[src/rtl/mult_pkg.sv]
// rtl/mult_pkg.sv - shared multiplier constants and state encoding
package mult_pkg;

    localparam int WIDTH = 8;
    localparam int CNT_W = 4;

    localparam logic [1:0] IDLE = 2'b00;
    localparam logic [1:0] RUN  = 2'b01;
    localparam logic [1:0] DONE = 2'b10;

    typedef enum logic [1:0] {
        ST_IDLE    = IDLE,
        ST_RUN     = RUN,
        ST_DONE    = DONE,
        ST_ILLEGAL = 2'b11
    } state_t;

endpackage

[src/rtl/shift_add_mult_ctrl_rca.sv]
// rtl/shift_add_mult_ctrl_rca.sv - 8-bit ripple-carry adder shared by the multiplier
module shift_add_mult_ctrl_rca #(
    parameter int W = 8
) (
    input  logic [W-1:0] A,
    input  logic [W-1:0] B,
    input  logic         Cin,
    output logic [W-1:0] S,
    output logic         Cout
);

    logic carry;

    // one full adder per bit, carry rippling from bit 0 upward
    always_comb begin
        carry = Cin;
        S     = '0;
        for (int i = 0; i < W; i++) begin
            S[i]  = A[i] ^ B[i] ^ carry;
            carry = (A[i] & B[i]) | (carry & (A[i] ^ B[i]));
        end
        Cout = carry;
    end

endmodule

[src/rtl/shift_add_mult_ctrl.sv]
// rtl/shift_add_mult_ctrl.sv - sequential shift-and-add 8x8 multiplier controller
module shift_add_mult_ctrl
    import mult_pkg::*;
#(
    parameter int WIDTH = mult_pkg::WIDTH,
    parameter int CNT_W = mult_pkg::CNT_W
) (
    input  logic                 clk,
    input  logic                 rst,
    input  logic                 start,
    input  logic [WIDTH-1:0]     a,
    input  logic [WIDTH-1:0]     b,
    input  logic                 ack,
    output logic                 busy,
    output logic                 done,
    output logic [2*WIDTH-1:0]   product
);

    // the shared adder is fixed at 8 bits and the counter must reach WIDTH
    if (WIDTH != 8 || (2 ** CNT_W) <= WIDTH) begin : g_bad_param
        $error("shift_add_mult_ctrl: WIDTH must be 8 and CNT_W must hold WIDTH");
    end

    state_t             state;
    state_t             state_nxt;
    logic [WIDTH-1:0]   m;
    logic [WIDTH-1:0]   acc;
    logic [WIDTH-1:0]   q;
    logic [CNT_W-1:0]   cnt;
    logic [WIDTH-1:0]   add_b;
    logic [WIDTH-1:0]   sum;
    logic               cout;
    logic               last_iter;

    assign add_b     = q[0] ? m : '0;
    assign last_iter = (cnt == CNT_W'(WIDTH - 1));

    shift_add_mult_ctrl_rca #(.W(WIDTH)) u_adder (
        .A    (acc),
        .B    (add_b),
        .Cin  (1'b0),
        .S    (sum),
        .Cout (cout)
    );

    // state register; async reset aborts any operation in flight
    always_ff @(posedge clk or posedge rst) begin
        if (rst) begin
            state <= ST_IDLE;
        end else begin
            state <= state_nxt;
        end
    end

    // next state and state-decoded outputs; illegal encoding falls back to idle
    always_comb begin
        state_nxt = ST_IDLE;
        busy      = 1'b0;
        done      = 1'b0;
        product   = '0;
        case (state)
            ST_IDLE: state_nxt = start ? ST_RUN : ST_IDLE;
            ST_RUN: begin
                busy      = 1'b1;
                state_nxt = last_iter ? ST_DONE : ST_RUN;
            end
            ST_DONE: begin
                done      = 1'b1;
                product   = {acc, q};
                state_nxt = ack ? ST_IDLE : ST_DONE;
            end
            default: state_nxt = ST_IDLE;
        endcase
    end

    // datapath: load operands on accept, one add-and-shift per RUN cycle
    always_ff @(posedge clk or posedge rst) begin
        if (rst) begin
            m   <= '0;
            acc <= '0;
            q   <= '0;
            cnt <= '0;
        end else begin
            case (state)
                ST_IDLE: begin
                    if (start) begin
                        m   <= a;
                        q   <= b;
                        acc <= '0;
                        cnt <= '0;
                    end
                end
                ST_RUN: begin
                    // carry-out lands in acc msb so no product bit is lost
                    {acc, q} <= {cout, sum, q[WIDTH-1:1]};
                    cnt      <= cnt + CNT_W'(1);
                end
                default: ;
            endcase
        end
    end

endmodule

[config.mk]
export PLATFORM = ihp-sg13g2
export DESIGN_NAME = shift_add_mult_ctrl
export DESIGN_NICKNAME = d
export VERILOG_FILES = /design/src/rtl/mult_pkg.sv /design/src/rtl/shift_add_mult_ctrl_rca.sv /design/src/rtl/shift_add_mult_ctrl.sv
export SDC_FILE = /design/constraint.sdc
export NUM_CORES = 1
export LEC_CHECK = 0
export BUFFER_PORTS_ARGS = -buffer_cell sg13g2_buf_2
export CORE_AREA = 30 30 141 117
export DETAILED_ROUTE_END_ITERATION = 8
export DIE_AREA = 0 0 171 147
export SYNTH_ARGS = -nofsm -noshare
export SYNTH_HDL_FRONTEND = slang
export SYNTH_SLANG_ARGS = --single-unit
[constraint.sdc]
create_clock -name clk -period 1.25 [get_ports clk]
set_input_delay 0.0625 -clock clk [delete_from_list [all_inputs] [get_ports clk]]
set_output_delay 0.0625 -clock clk [all_outputs]
set_load 0.005 [all_outputs]
==> results.cfg, run 1 <==
[outcome]
status = complete, but fails checks
violations = setup timing

[sta]
hold_violations = 0
drv_slew = 0
fin_worst_skew_ns = 0.00745
max_slew.worst_pin.slew_ns = 0.261
min_period_ns = 1.30
setup_viol = 3
rsz0062_at_grt = true
slew_headroom = 0.896
fmax_mhz = 767
final.period_utilization = 1.04
fin_ws_ns = -0.0530
drv_fanout = 0

[drt]
vias_per_cell = 5.66
num_vias = 1665
wl_per_cell_microns = 24.6
ant_nets = 0
dr.pass1.iters = 4
drc = 0
finalWirelength_microns = 7230
drt_iter0_markers = 104

[worst_setup_path]
r2r_setup_slack_ns = -0.05
r2r_cells = 7
path_class = reg -> reg
critPathLaunch = acc[1]
crit_path_max_fanout = 4
critPathRequiredTime_ns = 1.35
timing.rr.end = acc[6]
startpoint_type = flip-flop
crit_end = acc[6]
end_kind = flip-flop
crit_arrival_ns = 1.40
r2r-start = acc[1]

[yosys]
syn-instance-count = 211
ys_seq_area_frac = 0.464
synth-simple-area-share = 0.227
syn_area_sq_mm = 0.00316
syn_area_per_cell_sq_um = 15.0
synth_comb_area_leader = simple AND/OR/NAND/NOR gates
synthMuxAreaShare = 0.0344
synth-seq-cells = 30
synth_cell_types = 25
synth_compound_area_frac = 0.175
synth_xor_area_frac = 0.0596
synth_nets = 231
yosysWarnings = 1

[floorplanning]
dieArea_sq_mm = 0.0251
coreArea_sq_mm = 0.00918
boundaryPins = 38
tap_cells = 0
start_util = 0.345
die_height_microns = 147
die-width_microns = 171
num_rows = 22

[clocking]
ctsRootBufferMaster = buf_4
clockBufferDepth = 2
clk_pin_slew_worst_paths_ns = 0.04
clk_latency_ns = 0.22
cts_buffers = 9
h-tree-depth = 3
cts.sinks = 30
cts_tree = built

[cells_and_area]
diodes = 0
fin_nets = 309
regArea_sq_mm = 0.00148
area_growth_syn_to_layout_pct = 24.9
fin_area_sq_mm = 0.00395
drive_gt1_frac = 0.201
fillers = 607
stdcell_count = 294
multiInputGateArea_sq_mm = 0.00159

[placement]
gp_congestion = 0.487
port_buffers = 37
dpl.cell_count = 273
dp.final_hpwl_microns = 5690
post_dp_cell_area_sq_mm = 0.00369

[grt]
grt_pass1_wl_microns = 11100
grt_overflow_total = 0
grt_pass1_vias = 1724
antenna_found_initial = 0
track_usage = 0.0398
grt_max_degree = 9

[power_and_ir_drop]
ir_drop_mv = 8.66
power.leakage_nw = 338
powerDensity_mw_per_mm2 = 1050

[job]
cap_violations = 0

[hold_path]
hp-class = in -> reg
-- power by group --
group          internal (mW)  switching, mW
clock network          0.312          0.240
logic                  0.683          0.764
registers               1.91          0.260
total                   2.90           1.26
-- critical path, stage by stage, from the launching register on --
cell and delay (ns):
dfrbpq_2 0.19, a22oi_1 0.17, o21ai_1 0.13, o21ai_1 0.15, and4_2 0.23, nand3b_1 0.11, nor4_2 0.05, or4_1 0.16
-- sequential cells by signal (all words and copies together), names as in the netlist --
register,flops
acc,8
cnt,4
m,8
q,8
state,2
-- cell usage after synthesis --
master	number	share of area
mux2_1	6	0.034
xor2_1	5	0.023
nand3_1	7	0.020
nor4_2	1	0.0069
or4_1	1	0.0046
xnor2_1	8	0.037
inv_1	11	0.019
nor3_1	5	0.014
and4_2	1	0.0052
buf_2	1	0.0029
nor2_1	15	0.034
and2_1	13	0.037
o21ai_1	34	0.097
dfrbpq_1	30	0.46
nand2_1	33	0.076
a21o_1	3	0.012
nor2b_1	1	0.0029
nor2b_2	1	0.0040
nand3b_1	2	0.0080
buf_1	8	0.018
and3_1	1	0.0040
nand2b_1	2	0.0057
a21oi_1	12	0.034
nor4_1	1	0.0034
a22oi_1	9	0.031
-- kinds of logic (layout without fill, tap and decap cells) --
logic type             count (synthesis)  count (layout)
flip-flops                            30              30
AND/OR/NAND/NOR                       84              84
AO/OA/AOI/OAI                         58              58
XOR/XNOR                              13              13
multiplexers                           6               6
buffers and inverters                 20             103
-- repair_timing --
item | in CTS | in global routing
gates resized for setup | 0 | 4
endpoints found under the hold margin | 3 | 0
hold buffers | 3 | 0
setup buffers | 0 | 2
pin swaps | 3 | 11
setup endpoints to repair | 1 | 6
-- final cells by class --
class	count	area share
inverter	11	0.0151
timing repair buffer	76	0.165
clock inverter	2	0.00275
sequential	30	0.373
clock buffer	14	0.0422
multi-input combinational	161	0.402
-- worst min path at each step --
| stage | startpoint | end | slack [ns] | cells after the start |
|---|---|---|---|---|
| 3_5_place_dp | ack | state[1] | 0.21 | 2 |
| 2_1_floorplan | ack | state[1] | 0.14 | 1 |
| 5_1_grt | a[7] | m[7] | 0.003 | 2 |
| 6_report | a[3] | m[3] | 0.03 | 2 |
| 4_1_cts | a[3] | m[3] | 0.02 | 2 |
| 3_3_place_gp | ack | state[1] | 0.21 | 2 |
-- routing by layer --
layer	up-vias	wire length, microns	track usage	part of all wire
Metal1	912	-	-	-
Metal2	730	3830	0.0913	0.53
Metal3	23	3350	0.0698	0.46
Metal4	0	43	0	0.0060
Metal5	-	0	0	0
-- metrics by stage --
stage	hold WS (ns)	setup TNS [ns]	setup slack [ns]	power, mW	utilization
3_3_place_gp	0.210	0	0.0348	3.53	0.402
6_report	0.0322	-0.0942	-0.0530	4.17	0.431
5_1_grt	0.00287	-0.530	-0.125	4.44	0.431
4_1_cts	0.0187	-0.0246	-0.0246	4.13	0.427
2_1_floorplan	0.145	0	0.00833	3.11	-
3_5_place_dp	0.213	-0.0205	-0.0205	3.56	0.402
-- layout by cell type, fill, tap and decap left out, drive strengths merged --
cell type    count
nor4             2
or4              1
buf             87
nor3             5
xnor2            8
and3             1
inv             13
a22oi            9
and4             1
mux2             6
a21oi           12
xor2             5
nand3            7
nand3b           2
dlygate4sd3      3
nor2b            2
a21o             3
o21ai           34
nand2b           2
nor2            15
and2            13
nand2           33
dfrbpq          30
Power figures use the tool's default switching activity.
==> inputs of run 2 (changes only) <==
--- a/config.mk
+++ b/config.mk
@@ -6,9 +6,10 @@
 export NUM_CORES = 1
 export LEC_CHECK = 0
 export BUFFER_PORTS_ARGS = -buffer_cell sg13g2_buf_2
-export CORE_AREA = 30 30 141 117
+export CORE_AREA = 30 30 107 118
 export DETAILED_ROUTE_END_ITERATION = 8
-export DIE_AREA = 0 0 171 147
+export DIE_AREA = 0 0 137 148
+export PLACE_DENSITY = 0.76
 export SYNTH_ARGS = -nofsm -noshare
 export SYNTH_HDL_FRONTEND = slang
 export SYNTH_SLANG_ARGS = --single-unit
==> run 2 against run 1 <==
Against the previous run:
- the flow still finishes with violations (setup timing)
- first-iteration DRC count is 25% higher
- worst setup slack lost 0.044 ns
- clock power up 3%
- sequential cell count is the same
- via count grew 2.3%
- largest cell class unchanged
- hold slack got worse by 0.0059 ns
- maximum frequency down 3.3%
- routed wire length fell by 4.0%
- die area down 19%
==> results.cfg, run 2 (synthesized netlist as in run 1, its figures left out) <==
[outcome]
status = complete, but fails checks
violations = setup timing

[floorplanning]
dieArea_sq_mm = 0.0203
start_util = 0.477
tap_cells = 0
boundaryPins = 38
die-width_microns = 137
die_height_microns = 148
num_rows = 23
coreArea_sq_mm = 0.00664

[sta]
hold_violations = 0
setup_viol = 4
final.period_utilization = 1.08
rsz0062_at_grt = true
setup_tns_ns = -0.211
drv_slew = 0
fmax_mhz = 742
max_slew.worst_pin.slew_ns = 0.253
fin_ws_ns = -0.0972
min_period_ns = 1.35
fin_worst_skew_ns = 0.00752
slew_headroom = 0.899
drv_fanout = 0

[drt]
dr.pass1.iters = 4
finalWirelength_microns = 6940
wl_per_cell_microns = 23.7
wl_metal2_microns = 3950
metal4_length_microns = 161
vias_per_cell = 5.82
wl_metal3_microns = 2820
drc = 0
ant_nets = 0
num_vias = 1704
drt_iter0_markers = 130

[worst_setup_path]
crit_buf_inv = 2
slowest_stage = and4_2
slowest_delay_ns = 0.23
cpLargestDelayFamily = simple AND/OR/NAND/NOR gates
cpMostUsedCell = o21ai_1
path_class = reg -> reg
crit_arrival_ns = 1.45
critPathRequiredTime_ns = 1.35
end_kind = flip-flop
startpoint_type = flip-flop
crit_chain = buf_1 > buf_1 > o21ai_1 > o21ai_1 > o21ai_1 > and4_2 > nand3b_1 > nor4_2 > or4_1
crit_path_max_fanout = 5

[cells_and_area]
fin_util = 0.591
final_common_cell = buf_1
fillers = 374
layout_common_cells = buf_1 (40), buf_2 (38), o21ai_1 (34)
area_growth_syn_to_layout_pct = 24.0
drive_gt1_frac = 0.184
diodes = 0
reg.largest.list = acc x8, m x8, q x8
multiInputGateArea_sq_mm = 0.00158
fin_nets = 308
regArea_sq_mm = 0.00148

[power_and_ir_drop]
clkPwrFrac = 0.137
swShare = 0.307
power.internal_mw = 2.89
ir_drop_mv = 8.68
combPwrFrac = 0.347
power.leakage_nw = 186
pwr-share-seq = 0.516
p_switching_mw = 1.28
powerDensity_mw_per_mm2 = 1060

[clocking]
cts_tree = built
h-tree-depth = 3
ctsRootBufferMaster = buf_4
clockBufferDepth = 2
clk_latency_ns = 0.22
cts_buffers = 9
clk_pin_slew_worst_paths_ns = 0.04
cts.sinks = 30

[grt]
grt_pass1_vias = 1703
grt_pass1_wl_microns = 10900
grt_overflow_total = 0
antenna_found_initial = 0
grt_max_degree = 9
track_usage = 0.0477

[placement]
dp.final_hpwl_microns = 5340
port_buffers = 37
place_ws_ns = -0.0447
gp_congestion = 0.509

[job]
cap_violations = 0

[hold_path]
hp-class = in -> reg
[run 2: changes by cell type in the layout (fill, tap and decap cells not counted), sizes merged]
cell and delta:
dlygate4sd3 -1
[run 2: layer usage]
layer,global-route usage,share of wire,vias up
Metal1,-,-,902
Metal2,0.130,0.57,765
Metal3,0.0688,0.41,37
Metal4,0,0.023,0
Metal5,0,0,-
[run 2: power by group through the flow]
stage | Sequential [mW] | Clock (mW) | Combinational [mW]
final | 2.15 | 0.572 | 1.44
after global routing | 2.19 | 0.616 | 1.62
after CTS | 2.16 | 0.573 | 1.42
after detailed placement | 2.17 | 0 | 1.36
after global placement | 2.16 | 0 | 1.33
after floorplan | 2.12 | 0 | 0.986
[run 2: stage by stage]
stage               area (sq um)  cells  hold WS [ns]  total power, mW
detailed placement          3660    269         0.218             3.53
global route                3920    293        0.0126             4.42
CTS                         3910    291        0.0183             4.15
floorplan                   3170    211         0.145             3.11
finish                      3920    293        0.0262             4.17
global placement            3660    269         0.210             3.49
[run 2: repair_timing]
action,CTS,global route
pin swaps,8,5
hold endpoints to repair,2,0
hold buffers,2,0
gates resized for setup,1,0
setup buffers,4,2
endpoints found under the setup margin,4,11
[run 2: worst register-to-register path, stage by stage (launching register included)]
cell and delay, ns:
dfrbpq_2 0.20, buf_1 0.07, buf_1 0.06, o21ai_1 0.11, o21ai_1 0.11, o21ai_1 0.13
and4_2 0.23, nand3b_1 0.11, nor4_2 0.05, or4_1 0.16
[run 2: area by class of cell]
class	instances	area share
flip-flops and latches	30	0.376
clock buffers	14	0.0426
repair buffers	75	0.161
multi-input cells	161	0.402
inverters	11	0.0153
clock inverters	2	0.00278
[run 2: final timing paths]
kind	endpoint	startpoint	slack, ns	depth (start not counted)
setup / recovery	acc[6]	m[1]	-0.1	9
hold / removal	m[5]	a[5]	0.03	2
setup reg to reg	acc[6]	m[1]	-0.1	9
hold reg to reg	q[7]	q[7]	0.30	2
max in group asynchronous	cnt[2]	rst	0.77	3
min in group asynchronous	acc[0]	rst	0.17	2
==> inputs of run 3 (changes only) <==
--- a/config.mk
+++ b/config.mk
@@ -6,10 +6,11 @@
 export NUM_CORES = 1
 export LEC_CHECK = 0
 export BUFFER_PORTS_ARGS = -buffer_cell sg13g2_buf_2
-export CORE_AREA = 30 30 107 118
+export CORE_AREA = 30 30 109 120
 export DETAILED_ROUTE_END_ITERATION = 8
-export DIE_AREA = 0 0 137 148
-export PLACE_DENSITY = 0.76
+export DIE_AREA = 0 0 139 150
+export PLACE_DENSITY = 0.75
 export SYNTH_ARGS = -nofsm -noshare
 export SYNTH_HDL_FRONTEND = slang
+export SYNTH_HIERARCHICAL = 1
 export SYNTH_SLANG_ARGS = --single-unit
==> run 3 against run 2 <==
Against the previous run:
- the flow now finishes without violations
- clock power down 3%
- die area up 2.8%
- clock skew down 0.0023 ns
- critical path type unchanged
==> results.cfg, run 3 <==
[outcome]
status = finished, final reports clean

[yosys]
yosysMostFrequentCell = dfrbpq_1
ys_top_cells_by_count = dfrbpq_1 (30), and2_1 (26), a22oi_1 (25)
syn_area_sq_mm = 0.00330
synth_top_area_cell = dfrbpq_1
synth-seq-cells = 30
synth.area.top_cells = dfrbpq_1 (45%), a22oi_1 (8.2%), and2_1 (7.1%)
ys_seq_area_frac = 0.445
synth_cell_types = 32
syn-instance-count = 207
yosysWarnings = 4
synth.top_cell.area_share = 0.445
syn_area_per_cell_sq_um = 15.9
synth_ff_type = dfrbpq_1

[drt]
dr.pass1.iters = 4
ant_nets = 0
vias_per_cell = 5.75
num_vias = 1651
drc = 0
wl_metal2_microns = 3780
top_layer = Metal4
wl_metal3_microns = 2920
finalWirelength_microns = 6810
wl_per_cell_microns = 23.7
drt_iter0_markers = 93
metal4_length_microns = 112

[worst_setup_path]
crit_path_max_fanout = 6
timing.rr.end = acc[4]
end_kind = flip-flop
crit_arrival_ns = 1.33
path_class = reg -> reg
crit_end = acc[4]
r2r_cells = 9
r2r_setup_slack_ns = 0.03
critPathLaunch = q[0]
r2r-start = q[0]
startpoint_type = flip-flop
critPathRequiredTime_ns = 1.35

[grt]
grt_pass1_vias = 1606
track_usage = 0.0449
grt_max_degree = 9
grt_overflow_total = 0
antenna_found_initial = 0
grt_pass1_wl_microns = 10300

[sta]
setup_viol = 0
slew_headroom = 0.888
fin_ws_ns = 0.0277
max_slew.worst_pin.slew_ns = 0.281
min_period_ns = 1.22
fin_worst_skew_ns = 0.00517
hold_violations = 0
fmax_mhz = 818
final.period_utilization = 0.978
rsz0062_at_grt = true
holdWs_ns = 0.0264
drv_fanout = 0
drv_slew = 0

[floorplanning]
tap_cells = 0
num_rows = 23
coreArea_sq_mm = 0.00684
start_util = 0.482
dieArea_sq_mm = 0.0209
boundaryPins = 38
die-width_microns = 139
die_height_microns = 150

[clocking]
clockBufferDepth = 2
cts_tree = built
cts.sinks = 30
ctsRootBufferMaster = buf_4
clk_latency_ns = 0.22
cts_buffers = 9
clk_pin_slew_worst_paths_ns = 0.04
h-tree-depth = 3

[placement]
dpl.cell_count = 267
dp.final_hpwl_microns = 5300
gp_congestion = 0.516
place_ws_ns = 0.0237
post_dp_cell_area_sq_mm = 0.00377
port_buffers = 37

[cells_and_area]
fin_util = 0.586
stdcell_count = 287
fillers = 374
multiInputGateArea_sq_mm = 0.00162
area_growth_syn_to_layout_pct = 21.5
fin_nets = 302
final_common_cell = buf_2
diodes = 0
regArea_sq_mm = 0.00147
layout_common_cells = buf_2 (42), buf_1 (30), dfrbpq_1 (28)
drive_gt1_frac = 0.233
fin_area_sq_mm = 0.00401
reg.largest.list = acc x8, m x8, q x8

[power_and_ir_drop]
powerDensity_mw_per_mm2 = 1060
combPwrFrac = 0.354
swShare = 0.299
p_switching_mw = 1.27
ir_drop_mv = 10.0
pwr-share-seq = 0.516
clkPwrFrac = 0.130
power.internal_mw = 2.99
power.leakage_nw = 201

[job]
cap_violations = 0

[hold_path]
hp-class = in -> reg
run 3: worst min-delay path by stage:
stage / startpoint / to / slack (ns) / depth (start not counted)
floorplan: ack / state[1] / 0.14 / 1
global placement: ack / state[1] / 0.20 / 2
detailed placement: ack / state[1] / 0.22 / 2
CTS: a[6] / m[6] / 0.02 / 2
global route: a[7] / m[7] / 0.008 / 2
finish: a[6] / m[6] / 0.03 / 2
run 3: worst max-delay path, cell delays in order (launching register included):
cell      delay, ns
dfrbpq_2       0.21
and2_2         0.14
nor3_2         0.05
or4_1          0.21
a22oi_1        0.08
buf_2          0.12
buf_1          0.08
xnor2_1        0.09
a22oi_1        0.08
inv_1          0.04
run 3: final cells by class:
cell class / count / share of cell area
clock buffers: 14 / 0.0416
clock inverters: 2 / 0.00271
inverters: 16 / 0.0290
multi-input cells: 152 / 0.404
flip-flops and latches: 30 / 0.367
tie cells: 4 / 0.00724
repair buffers: 69 / 0.148
run 3: what timing repair did:
item,4_1_cts,5_1_grt
hold buffers,1,0
setup endpoints to repair,0,11
endpoints found under the hold margin,1,0
resized for setup,0,8
setup buffers,0,3
run 3: per-stage QoR:
stage	setup TNS (ns)	power (mW)
2_1_floorplan	-0.0881	3.32
3_5_place_dp	0	3.66
5_1_grt	-0.174	4.52
6_report	0	4.26
3_3_place_gp	0	3.60
4_1_cts	0	4.23
run 3: kinds of logic after synthesis:
kind of cell              after synthesis  synth area share
buffers and inverters                  24            0.0687
other                                   1           0.00220
and+or+nand+nor                        71             0.194
xor gates and xnor gates               15            0.0660
AOI/OAI and AO/OA                      58             0.180
DFF                                    30             0.445
muxes                                   8            0.0440
run 3: power by group through the flow:
| stage | sequential, mW | combinational [mW] | clock (mW) |
|---|---|---|---|
| after floorplan | 2.14 | 1.18 | 0 |
| after global placement | 2.20 | 1.41 | 0 |
| after detailed placement | 2.20 | 1.46 | 0 |
| after CTS | 2.19 | 1.47 | 0.567 |
| after global routing | 2.24 | 1.67 | 0.609 |
| final | 2.20 | 1.51 | 0.555 |
run 3: layer usage:
metal,track usage,vias to the layer above
Metal1,-,892
Metal2,0.118,733
Metal3,0.0680,26
Metal4,0.000445,0
Metal5,0,-
